## src/rtl/pack_rq0_stream.sv

```systemverilog
// pack_rq0_stream: packs N_COEF Q_BITS-bit coefficients into a little-endian byte stream.
// Coefficients are appended above the valid fill bits; bytes leave from the bottom.
module pack_rq0_stream #(
  parameter int N_COEF = 700,
  parameter int Q_BITS = 13,
  parameter int IN_W   = 16
) (
  input  logic            clk,
  input  logic            rst_n,
  input  logic            start,
  input  logic [IN_W-1:0] coef_in,
  input  logic            coef_valid,
  output logic            coef_ready,
  output logic [7:0]      byte_out,
  output logic            byte_valid,
  input  logic            byte_ready,
  output logic            busy,
  output logic            done
);
  localparam int OUT_BYTES = (N_COEF * Q_BITS + 7) / 8;
  localparam int ACC_W     = Q_BITS + 8;
  localparam int FW        = $clog2(ACC_W + 1);
  localparam int CW        = $clog2(N_COEF + 1);
  localparam int BW        = $clog2(OUT_BYTES + 1);
  typedef enum logic [1:0] {IDLE, RUN, FLUSH, DONE} state_t;
  state_t           state_q, state_d;
  logic [ACC_W-1:0] acc_q, acc_d, acc_sh;
  logic [FW-1:0]    fill_q, fill_d, fill_rem, dec;
  logic [CW-1:0]    coef_cnt_q, coef_cnt_d;
  logic [BW-1:0]    byte_cnt_q, byte_cnt_d;
  logic             coef_x, byte_x, last, go, unused_hi;
  always_comb begin
    unused_hi  = ^coef_in[IN_W-1:Q_BITS];
    coef_ready = state_q == RUN && fill_q < FW'(8) && coef_cnt_q < CW'(N_COEF);
    byte_valid = fill_q >= FW'(8) || (state_q == FLUSH && fill_q != '0);
    byte_out   = acc_q[7:0];
    busy       = state_q == RUN || state_q == FLUSH;
    done       = state_q == DONE;
    coef_x     = coef_valid && coef_ready;
    byte_x     = byte_valid && byte_ready;
    last       = byte_x && byte_cnt_q == BW'(OUT_BYTES - 1);
    go         = state_q == IDLE && start;
    dec        = fill_q >= FW'(8) ? FW'(8) : fill_q;
    fill_rem   = byte_x ? fill_q - dec : fill_q;
    acc_sh     = byte_x ? acc_q >> 8 : acc_q;
    // new bits land just above whatever survives this cycle's byte shift
    acc_d      = go ? '0 : coef_x ? acc_sh | (ACC_W'(coef_in[Q_BITS-1:0]) << fill_rem) : acc_sh;
    fill_d     = go ? '0 : coef_x ? fill_rem + FW'(Q_BITS) : fill_rem;
    coef_cnt_d = go ? '0 : coef_cnt_q + CW'(coef_x);
    byte_cnt_d = go ? '0 : byte_cnt_q + BW'(byte_x);
    state_d    = state_q;
    case (state_q)
      IDLE:    state_d = start ? RUN : IDLE;
      RUN:     state_d = last ? DONE : coef_cnt_q == CW'(N_COEF) ? FLUSH : RUN;
      FLUSH:   state_d = last ? DONE : FLUSH;
      default: state_d = IDLE;
    endcase
  end
  always_ff @(posedge clk or negedge rst_n) begin
    if (!rst_n) begin
      state_q    <= IDLE;
      acc_q      <= '0;
      fill_q     <= '0;
      coef_cnt_q <= '0;
      byte_cnt_q <= '0;
    end else begin
      state_q    <= state_d;
      acc_q      <= acc_d;
      fill_q     <= fill_d;
      coef_cnt_q <= coef_cnt_d;
      byte_cnt_q <= byte_cnt_d;
    end
  end
endmodule

```

## config.mk

```make
export PLATFORM = ihp-sg13g2
export DESIGN_NAME = pack_rq0_stream
export DESIGN_NICKNAME = d
export VERILOG_FILES = /design/src/rtl/pack_rq0_stream.sv
export SDC_FILE = /design/constraint.sdc
export NUM_CORES = 1
export LEC_CHECK = 0
export BUFFER_PORTS_ARGS = -buffer_cell sg13g2_buf_2
export CAP_MARGIN = 20
export CORE_MARGIN = 25
export CORE_UTILIZATION = 45
export CTS_BUF_LIST = sg13g2_buf_16
export CTS_CLUSTER_SIZE = 5
export DETAILED_ROUTE_END_ITERATION = 8
export PLACE_DENSITY = 0.75
export SLEW_MARGIN = 25
export SYNTH_ARGS = -nofsm -noshare
export SYNTH_HDL_FRONTEND = slang
export SYNTH_SLANG_ARGS = --single-unit
```

## constraint.sdc

```tcl
create_clock -name clk -period 1.9 [get_ports clk]
set_input_delay 0.095 -clock clk [delete_from_list [all_inputs] [get_ports clk]]
set_output_delay 0.095 -clock clk [all_outputs]
set_load 0.01 [all_outputs]
```

==> results.md, run 1 <==
- Top FF cell, synth: dfrbpq_1
- Post-synth top area share: 38.43%
- Pins over their fanout limit: 0
- Slew Limit Fails: 0
- Netlist Area Pre-Place: 0.006247 mm^2
- Initial Util: 47.04%
- Worst Hold Launch: start
- CTS clk-pin slew, worst paths: 20 ps
- Drt first pass iters: 4
- Final std cells w/o fill: 475
- Total gr overflow: 0
- Die ar.: 0.02816 mm^2
- Clock root buffer: buf_16
- Clock tree from TritonCTS: built
- Relative slew slack: 83.10%
- Max Freq: 609.2 MHz
- N_taps: 0
- Gr usage total: 6.083%
- Syn Area/Cell: 14.30 um^2
- Setup bufs post-CTS: 0
- First-pass GRT wire length: 20030 um
- Clock Skew: 4.378 ps
- Dominant cell type by area after synthesis: dfrbpq_1
- Fin crit period: 1641 ps
- Detailed Route WL: 12630 um
- RSZ-0062 raised after global routing: false
- Period utilisation layout: 86.39%
- Post-detail-place hpwl: 9921 um
- Hold Crit Depth: 3
- Crit-path max FO: 8
- CTS Hold Bufs: 0
- Net Sw Frac: 31.41%
- Num CTS Buffers: 9
- Setup TNS: 0 ps
- Antenna violations before repair: 0
- Worst slew pin tran: 423.8 ps
- Power Total: 4.886 mW
- Arrival @ worst endpoint: 1660 ps
- Starting DRT DRC Count: 227
- Max-cap violations: 0
- Final hold viol count: 0
- Psw: 1.535 mW
- Reg2Reg Setup Slack: 260 ps
- Dpl cells: 459
- Syn nets: 458
- Via Count: 3254
- H-tree depth: 3
- Vias per cell: 6.851
- Status: finished clean
- Core footprint: 0.01328 mm^2
- Worst Hold Class: in -> reg
- Data required, critical path: 1920 ps
- DRC Markers: 0
- Worst R2R End: acc_q[16]
- Placer Congestion: 0.5356
- Final setup viols: 0
- Top cells by area, synth: dfrbpq_1, nor2_1, o21ai_1
- Die Span X: 167.8 um
- R2R depth: 7
- Static Leak: 440.7 nW
- Total Nets Final: 491
- Die Ht: 167.8 um
- Layout area overhead: 8.684%
- Port Buffer Count: 29
- Crit Path Class: reg -> reg
- Longest Clk Path Bufs: 2
- Sequential share of the synthesized area: 38.43%
- Fin util: 51.12%
- Worst IR drop on VDD: 9374 uV
- Share of cells above drive strength 1: 9.474%
- Internal: 3.351 mW
- Commonest cells post-synth: nor2_1, dfrbpq_1, o21ai_1, nand2_1, buf_1
- Yosys cell types: 31
- Clock share of power: 20.9%
- Sequential power share: 42.7%
- Worst-skew pair later-pin latency: 160 ps
- Number of global-route vias before repair: 3098
- Cell with the most instances after synthesis: nor2_1
- N_diodes: 0
- Element type at the critical path end: flip-flop
- Post-DRT Antenna Nets: 0
- Cts repair resizes: 0
- Power per cell area: 719.6 mW/mm^2
- Critical Path Start Type: flip-flop
- Critical R2R Launch: state_q[0]
- Largest net degree at the start of global routing: 9
- Clock Sinks: 49
- Num ports: 33
- Num rows: 30
- Syn Inst Count: 437
- YS warnings: 1
- WL per Instance: 26.58 um
- #FFs+latches synth: 49
- Hold path endpoint: state_q[0]
- Comb pwr share: 36.4%
==> power by group through the flow <==
stage	sequential [mW]	clock [mW]	combinational (mW)
after floorplan	2.01	0	1.41
after global placement	2.08	0	1.70
after detailed placement	2.09	0	1.75
after CTS	2.09	1.03	1.76
after global routing	2.12	1.07	1.98
final	2.09	1.02	1.78
==> layout by cell type, fill, tap and decap left out, types with 10 or more instances in the layout <==
| master | n |
|---|---|
| nor3_1 | 10 |
| mux2_1 | 19 |
| inv_1 | 18 |
| a221oi_1 | 17 |
| dfrbpq_1 | 49 |
| o21ai_1 | 44 |
| nor2_1 | 64 |
| a21oi_1 | 20 |
| nand2_1 | 38 |
| buf_1 | 35 |
| nand2b_1 | 10 |
| buf_2 | 33 |
| nand3_1 | 18 |
| and2_1 | 12 |
| xor2_1 | 13 |
==> cells by family after synthesis <==
logic type,after synthesis,share of synthesized area (%)
compound gates,97,16.29
buf+inv,57,8.278
flops,49,38.43
simple gates,194,26.61
xor+xnor,21,4.880
mux,19,5.519
==> flip-flops by register name, indices dropped and copies added (netlist names) <==
name / cells
acc_q: 21
byte_cnt_q: 11
coef_cnt_q: 10
fill_q: 5
state_q: 2
==> layer usage <==
metal / vias to the layer above / GRT usage, % / wire [um]
Metal3: 140 / 9.434 / 5605
Metal5: - / 0 / 45
Metal2: 1490 / 15.48 / 6246
Metal4: 10 / 0.09498 / 728
Metal1: 1614 / - / -
==> area by class of cell <==
class	count	area, um^2
inverter	11	59.88
fill	774	6492
multi-input combinational	331	3329
sequential	49	2400
clock buffer	9	408.2
timing repair buffer	68	553.4
clock inverter	7	38.10
==> metrics by stage <==
stage / setup slack [ps] / area [um^2] / hold WS (ps)
after floorplan: 544.5 / 6247 / 192.0
after CTS: 311.9 / 6789 / 134.6
after detailed placement: 321.7 / 6343 / 266.2
after global placement: 331.8 / 6343 / 265.5
after global routing: 154.4 / 6789 / 148.6
final: 258.5 / 6789 / 147.5
==> worst max-delay path by stage <==
| stage | start | end | slack [ps] | depth (start not counted) |
|---|---|---|---|---|
| after floorplan | state_q[0] | byte_cnt_q[10] | 540 | 10 |
| after global placement | state_q[0] | acc_q[16] | 330 | 7 |
| after detailed placement | state_q[0] | acc_q[16] | 320 | 7 |
| after CTS | state_q[0] | acc_q[16] | 310 | 7 |
| after global routing | fill_q[0] | acc_q[16] | 150 | 7 |
| final | state_q[0] | acc_q[16] | 260 | 7 |
==> worst max-delay path, stage by stage (launching register included) <==
cell and delay (ps):
dfrbpq_1 230, nand3b_1 140, buf_1 160, o21ai_1 380, buf_1 220, and2_1 130, a221oi_1 100, a221oi_1 140
(Power assumes the default switching activity.)
==> run 2, diff against run 1 <==
--- a/config.mk
+++ b/config.mk
@@ -7,9 +7,11 @@
 export LEC_CHECK = 0
 export BUFFER_PORTS_ARGS = -buffer_cell sg13g2_buf_2
 export CAP_MARGIN = 20
+export CORE_ASPECT_RATIO = 2
 export CORE_MARGIN = 25
 export CORE_UTILIZATION = 45
 export CTS_BUF_LIST = sg13g2_buf_16
+export CTS_CLUSTER_DIAMETER = 40
 export CTS_CLUSTER_SIZE = 5
 export DETAILED_ROUTE_END_ITERATION = 8
 export PLACE_DENSITY = 0.75
==> run 2 against run 1 <==
Against the previous run:
- wire length increased by 11%
- design area increased by 0.51%
- sequential power about the same
- global-route usage increased by 0.76 points
- total power increased by 1.3%
- register-to-register slack about the same
- clock power about the same
- non-clock buffer count increased by 5
- count of clock-buffer cells in the layout unchanged
- critical path type unchanged
- largest cell class unchanged
- largest power group unchanged
==> results.md, run 2 (synthesis results as in run 1) <==
- Setup TNS: 0 ps (unchanged)
- Total gr overflow: 0 (unchanged)
- Via Count: 3328 (was 3254)
- Gr usage total: 6.842% (was 6.083%)
- Layout area overhead: 9.236% (was 8.684%)
- Dpl cells: 464 (was 459)
- Post-detail-place hpwl: 11500 um (was 9921 um)
- Post-DRT Antenna Nets: 0 (unchanged)
- Antenna violations before repair: 0 (unchanged)
- Clock root buffer: buf_16 (unchanged)
- Commonest non-fill, non-tap cells in the layout: nor2_1, dfrbpq_1, o21ai_1 (unchanged)
- Slew Limit Fails: 0 (unchanged)
- Clock Sinks: 49 (unchanged)
- Status: finished clean (unchanged)
- Worst R2R End: acc_q[12] (was acc_q[16])
- Drt first pass iters: 5 (was 4)
- Num ports: 33 (unchanged)
- N_taps: 0 (unchanged)
- Metal4 routed WL: 2107 um (was 728 um)
- Crit Path Class: reg -> reg (unchanged)
- Port Buffer Count: 29 (unchanged)
- Element type at the critical path end: flip-flop (unchanged)
- Critical Path Stages: 7 (unchanged)
- Detailed Route WL: 14030 um (was 12630 um)
- H-tree depth: 3 (unchanged)
- Max-cap violations: 0 (unchanged)
- CP Launch Point: state_q[0] (unchanged)
- CP max stage cell: o21ai_1 (unchanged)
- CTS clk-pin slew, worst paths: 20 ps (about the same)
- Core footprint: 0.01342 mm^2 (was 0.01328 mm^2)
- R2R depth: 7 (unchanged)
- Sequential power share: 42.2% (was 42.7%)
- Worst slew pin tran: 308.7 ps (was 423.8 ps)
- Reg2Reg Setup Slack: 260 ps (about the same)
- Critical R2R Launch: state_q[0] (unchanged)
- Num CTS Buffers: 9 (unchanged)
- Initial Util: 46.55% (was 47.04%)
- Wire length on Metal3: 4407 um (was 5605 um)
- Max reg flops: 21 (unchanged)
- Max Freq: 608.8 MHz (was 609.2 MHz)
- Final std cells w/o fill: 480 (was 475)
- Biggest register: acc_q (unchanged)
- Pins over their fanout limit: 0 (unchanged)
- Num rows: 43 (was 30)
- Die Span X: 133.3 um (was 167.8 um)
- Relative slew slack: 87.69% (was 83.10%)
- Worst IR drop on VDD: 5667 uV (was 9374 uV)
- Crit-path max cell delay: 240 ps (was 380 ps)
- Arrival @ worst endpoint: 1690 ps (was 1660 ps)
- First-pass GRT wire length: 21840 um (was 20030 um)
- Power Total: 4.949 mW (was 4.886 mW)
- Die Ht: 216.6 um (was 167.8 um)
- Cts repair resizes: 0 (unchanged)
- Largest net degree at the start of global routing: 9 (unchanged)
- Placer Congestion: 0.5075 (was 0.5356)
- Clock tree from TritonCTS: built (unchanged)
- Period utilisation layout: 86.45% (was 86.39%)
- Wl on Metal2: 7513 um (was 6246 um)
- Internal: 3.359 mW (was 3.351 mW)
- Regs by FF count: acc_q x21, byte_cnt_q x11, coef_cnt_q x10 (unchanged)
- Max Used Layer: Metal4 (was Metal5)
- Cell chain of the critical path: nand3b_1 > o21ai_1 > buf_1 > buf_1 > buf_1 > mux2_1 > a21o_1 (was nand3b_1 > buf_1 > o21ai_1 > buf_1 > and2_1 > a221oi_1 > a221oi_1)
- Setup crit end: acc_q[12] (was acc_q[16])
- Comb pwr share: 37.4% (was 36.4%)
- Clock share of power: 20.3% (was 20.9%)
- DRC Markers: 0 (unchanged)
- Pre-CTS setup slack: 269.5 ps (was 321.7 ps)
- Static Leak: 440.8 nW (was 440.7 nW)
- Critical Path Start Type: flip-flop (unchanged)
- Crit-path max FO: 8 (unchanged)
- Final hold viol count: 0 (unchanged)
- Share of cells above drive strength 1: 9.167% (was 9.474%)
- Worst Hold Class: in -> async (was in -> reg)
- Data required, critical path: 1950 ps (was 1920 ps)
- Total Nets Final: 496 (was 491)
- Final setup viols: 0 (unchanged)
- CTS Hold Bufs: 0 (unchanged)
- Vias per cell: 6.933 (was 6.851)
- Setup bufs post-CTS: 0 (unchanged)
- Die ar.: 0.02888 mm^2 (was 0.02816 mm^2)
- N_diodes: 0 (unchanged)
- Fin crit period: 1643 ps (was 1641 ps)
- Critical path buffer and inverter count: 3 (was 2)
- Power per cell area: 725.3 mW/mm^2 (was 719.6 mW/mm^2)
- Most used cell, CP: buf_1
- WL per Instance: 29.23 um (was 26.58 um)
- Clock Skew: 4.249 ps (was 4.378 ps)
- Final WS setup: 257.4 ps (was 258.5 ps)
- Psw: 1.590 mW (was 1.535 mW)
- Longest Clk Path Bufs: 2 (unchanged)
- RSZ-0062 raised after global routing: false (unchanged)
- Commonest non-fill, non-tap cell in the layout: nor2_1 (unchanged)
- Worst-skew pair later-pin latency: 160 ps (about the same)
- Family with the most delay on the worst path: buffers and inverters (was compound AO/OA/AOI/OAI gates)
- Number of global-route vias before repair: 3107 (was 3098)
- Net Sw Frac: 32.12% (was 31.41%)
- Starting DRT DRC Count: 321 (was 227)
[run 2: changes by cell type in the layout (fill, tap and decap cells not counted), sizes merged]
cell | previous run | this run
buf | 77 | 82
[run 2: worst min path at each step]
stage           endpoint      start  slack [ps]
6_report        acc_q[2]      rst_n         160
5_1_grt         acc_q[2]      rst_n         160
4_1_cts         acc_q[2]      rst_n         150
3_5_place_dp   acc_q[20]  acc_q[20]         270
3_3_place_gp   acc_q[20]  acc_q[20]         270
2_1_floorplan   acc_q[0]      rst_n         190
[run 2: through the flow]
step                      util (%)  area (um^2)  hold slack [ps]
after floorplan                  -         6247            192.0
after global routing         50.85         6824            156.8
after CTS                    50.85         6824            145.8
after global placement       47.53         6378            265.6
after detailed placement     47.53         6378            267.7
final                        50.85         6824            158.5
[run 2: metal layers]
| metal | vias to the layer above | track usage, % |
|---|---|---|
| Metal3 | 213 | 7.374 |
| Metal1 | 1622 | - |
| Metal5 | - | 0 |
| Metal2 | 1493 | 19.71 |
| Metal4 | 0 | 1.827 |
[run 2: final cells by class]
type	instances	area, um^2
fillers	817	6595
clock buffers	9	408.2
multi-input cells	331	3329
flip-flops and latches	49	2400
repair buffers	73	587.9
clock inverters	7	38.10
inverters	11	59.88
[run 2: power by group through the flow]
stage | logic [mW] | registers (mW) | clock network [mW]
2_1_floorplan | 1.41 | 2.01 | 0
5_1_grt | 2.05 | 2.12 | 1.06
4_1_cts | 1.85 | 2.09 | 1.02
3_5_place_dp | 1.83 | 2.10 | 0
6_report | 1.85 | 2.09 | 1.01
3_3_place_gp | 1.80 | 2.09 | 0
[run 2: worst register-to-register path: cells and delay by family (launching register included)]
family / cells / stage delay, ps
buffers and inverters: 3 / 610
AOI/OAI and AO/OA: 2 / 350
DFF: 1 / 230
muxes: 1 / 180
and+or+nand+nor: 1 / 160
==> run 3, diff against run 2 <==
--- a/config.mk
+++ b/config.mk
@@ -5,16 +5,16 @@
 export SDC_FILE = /design/constraint.sdc
 export NUM_CORES = 1
 export LEC_CHECK = 0
+export ABC_AREA = 1
 export BUFFER_PORTS_ARGS = -buffer_cell sg13g2_buf_2
 export CAP_MARGIN = 20
-export CORE_ASPECT_RATIO = 2
 export CORE_MARGIN = 25
 export CORE_UTILIZATION = 45
 export CTS_BUF_LIST = sg13g2_buf_16
 export CTS_CLUSTER_DIAMETER = 40
 export CTS_CLUSTER_SIZE = 5
 export DETAILED_ROUTE_END_ITERATION = 8
-export PLACE_DENSITY = 0.75
+export PLACE_DENSITY = 0.76
 export SLEW_MARGIN = 25
 export SYNTH_ARGS = -nofsm -noshare
 export SYNTH_HDL_FRONTEND = slang
==> run 3 against run 2 <==
Against the previous run:
- clock power is essentially flat
- design area down 10%
- die area fell by 12%
- register-to-register slack about the same
- area after synthesis down 14%
- combinational power decreased by 75%
- sequential power fell by 20%
- non-clock buffer count shrank 11
- total power is 37% lower
- critical path type unchanged
- largest power group unchanged
==> results.md, run 3 <==
- Status: finished clean (unchanged)
- Final hold viol count: 0 (unchanged)
- CTS clk-pin slew, worst paths: 20 ps (about the same)
- Biggest register: acc_q (unchanged)
- Max reg flops: 21 (unchanged)
- Setup TNS: 0 ps (unchanged)
- Sequential share of the synthesized area: 44.85% (was 38.43%)
- N_taps: 0 (unchanged)
- #FFs+latches synth: 49 (unchanged)
- Num CTS Buffers: 9 (unchanged)
- Starting DRT DRC Count: 146 (was 321)
- Num ports: 33 (unchanged)
- Syn nets: 428 (was 458)
- Core footprint: 0.01148 mm^2 (was 0.01342 mm^2)
- Static Leak: 360.5 nW (was 440.8 nW)
- Detailed Route WL: 9260 um (was 14030 um)
- Worst slew pin tran: 264.3 ps (was 308.7 ps)
- Die Ht: 159.1 um (was 216.6 um)
- Clock tree from TritonCTS: built (unchanged)
- Pre-CTS setup slack: 273.0 ps (was 269.5 ps)
- Clock root buffer: buf_16 (unchanged)
- Relative slew slack: 89.46% (was 87.69%)
- Critical Path Start Type: flip-flop (unchanged)
- Yosys cell types: 25 (was 31)
- Commonest cells post-synth: nand2_1, nand3_1, inv_1, dfrbpq_1, a21oi_1 (was nor2_1, dfrbpq_1, o21ai_1, nand2_1, buf_1)
- Regs by FF count: acc_q x21, byte_cnt_q x11, coef_cnt_q x10 (unchanged)
- Cell with the most instances after synthesis: nand2_1 (was nor2_1)
- Top cells by area, synth: dfrbpq_1, nand3_1, nand2_1 (was dfrbpq_1, nor2_1, o21ai_1)
- Storage cell area: 0.002400 mm^2 (unchanged)
- Clock Sinks: 49 (unchanged)
- Syn Inst Count: 407 (was 437)
- Netlist Area Pre-Place: 0.005352 mm^2 (was 0.006247 mm^2)
- Total Nets Final: 479 (was 496)
- Max Freq: 612.8 MHz (was 608.8 MHz)
- Post-DRT Antenna Nets: 0 (unchanged)
- WL per Instance: 20.00 um (was 29.23 um)
- Commonest non-fill, non-tap cells in the layout: nand2_1, inv_1, nand3_1 (was nor2_1, dfrbpq_1, o21ai_1)
- Clock Skew: 3.486 ps (was 4.249 ps)
- Placer Congestion: 0.4621 (was 0.5075)
- Largest net degree at the start of global routing: 9 (unchanged)
- Slew Limit Fails: 0 (unchanged)
- YS warnings: 1 (unchanged)
- Num rows: 28 (was 43)
- Gr usage total: 5.188% (was 6.842%)
- Dominant cell type by area after synthesis: dfrbpq_1 (unchanged)
- N_diodes: 0 (unchanged)
- Fin crit period: 1632 ps (was 1643 ps)
- Layout area overhead: 14.64% (was 9.236%)
- Period utilisation layout: 85.88% (was 86.45%)
- Power per cell area: 511.7 mW/mm^2 (was 725.3 mW/mm^2)
- H-tree depth: 3 (unchanged)
- Vias per cell: 5.773 (was 6.933)
- Commonest non-fill, non-tap cell in the layout: nand2_1 (was nor2_1)
- Pins over their fanout limit: 0 (unchanged)
- Port Buffer Count: 29 (unchanged)
- Total gr overflow: 0 (unchanged)
- Final WS setup: 268.3 ps (was 257.4 ps)
- Fillers: 683 (was 817)
- DRC Markers: 0 (unchanged)
- Post-detail-place hpwl: 7557 um (was 11500 um)
- Multi-input logic area: 0.002500 mm^2 (was 0.003329 mm^2)
- CTS Hold Bufs: 0 (unchanged)
- First-pass GRT wire length: 15560 um (was 21840 um)
- Worst-skew pair later-pin latency: 160 ps (about the same)
- Number of global-route vias before repair: 2649 (was 3107)
- Worst Hold Class: in -> async (unchanged)
- Syn Area/Cell: 13.15 um^2 (was 14.30 um^2)
- Die Span X: 159.1 um (was 133.3 um)
- Top FF cell, synth: dfrbpq_1 (unchanged)
- Antenna violations before repair: 0 (unchanged)
- Setup bufs post-CTS: 0 (unchanged)
- Arrival @ worst endpoint: 1670 ps (was 1690 ps)
- R2R depth: 11 (was 7)
- Share of cells above drive strength 1: 12.10% (was 9.167%)
- Die ar.: 0.02530 mm^2 (was 0.02888 mm^2)
- Crit-path max FO: 7 (was 8)
- Worst IR drop on VDD: 6162 uV (was 5667 uV)
- Via Count: 2673 (was 3328)
- Drt first pass iters: 4 (was 5)
- Max-cap violations: 0 (unchanged)
- Final setup viols: 0 (unchanged)
- Longest Clk Path Bufs: 2 (unchanged)
- Crit Path Class: reg -> reg (unchanged)
- Cts repair resizes: 0 (unchanged)
- RSZ-0062 raised after global routing: false (unchanged)
- Data required, critical path: 1940 ps (was 1950 ps)
- Post-synth top area share: 44.85% (was 38.43%)
- Fin util: 53.45% (was 50.85%)
- Element type at the critical path end: flip-flop (unchanged)
- Initial Util: 46.62% (was 46.55%)
run 3: final cells by class:
class / count / share of cell area (%)
Clock inverter: 7 / 0.6209
Sequential cell: 49 / 39.12
Inverter: 51 / 4.554
Multi-Input combinational cell: 285 / 40.75
Timing Repair Buffer: 62 / 8.309
Clock buffer: 9 / 6.653
run 3: worst paths after layout:
check	startpoint	endpoint	slack, ps
worst max-delay path	state_q[1]	acc_q[8]	270
worst min-delay path	rst_n	byte_cnt_q[8]	150
worst max register to register	state_q[1]	acc_q[8]	270
worst min register to register	byte_cnt_q[0]	byte_cnt_q[0]	280
max in group asynchronous	rst_n	fill_q[1]	1250
min in group clk	byte_ready	byte_cnt_q[0]	160
run 3: report_power, final:
part | switching [mW] | total [mW] | internal, mW
registers | 0.0552 | 1.67 | 1.61
logic | 0.257 | 0.467 | 0.209
clock network | 0.305 | 1.00 | 0.699
run 3: worst max-delay path: stages (launching register included):
cell	delay [ps]
dfrbpq_1	200
inv_1	60
nor2_2	90
nand4_1	270
nand2_1	190
inv_2	70
buf_1	130
nand3_1	80
nand3_1	120
a21oi_1	130
nand2b_1	100
a21oi_1	60
run 3: layer usage:
metal	routed length (um)	global-route usage (%)
Metal5	0	0
Metal4	260	0
Metal3	3738	7.621
Metal2	5260	13.83
run 3: kinds of logic (layout without fill, tap and decap cells):
family | count (synthesis) | in the layout | synth area share, %
AND/OR/NAND/NOR | 221 | 221 | 35.66
buffers and inverters | 73 | 129 | 8.441
flip-flops | 49 | 49 | 44.85
AO/OA/AOI/OAI | 64 | 64 | 11.05
run 3: per-stage QoR:
step	instances	hold WS [ps]	total power [mW]	cell area (um^2)
2_1_floorplan	407	192.0	2.012	5352
3_3_place_gp	447	274.1	2.134	5690
4_1_cts	463	143.0	3.169	6136
3_5_place_dp	447	276.0	2.150	5690
5_1_grt	463	147.1	3.283	6136
6_report	463	154.8	3.140	6136
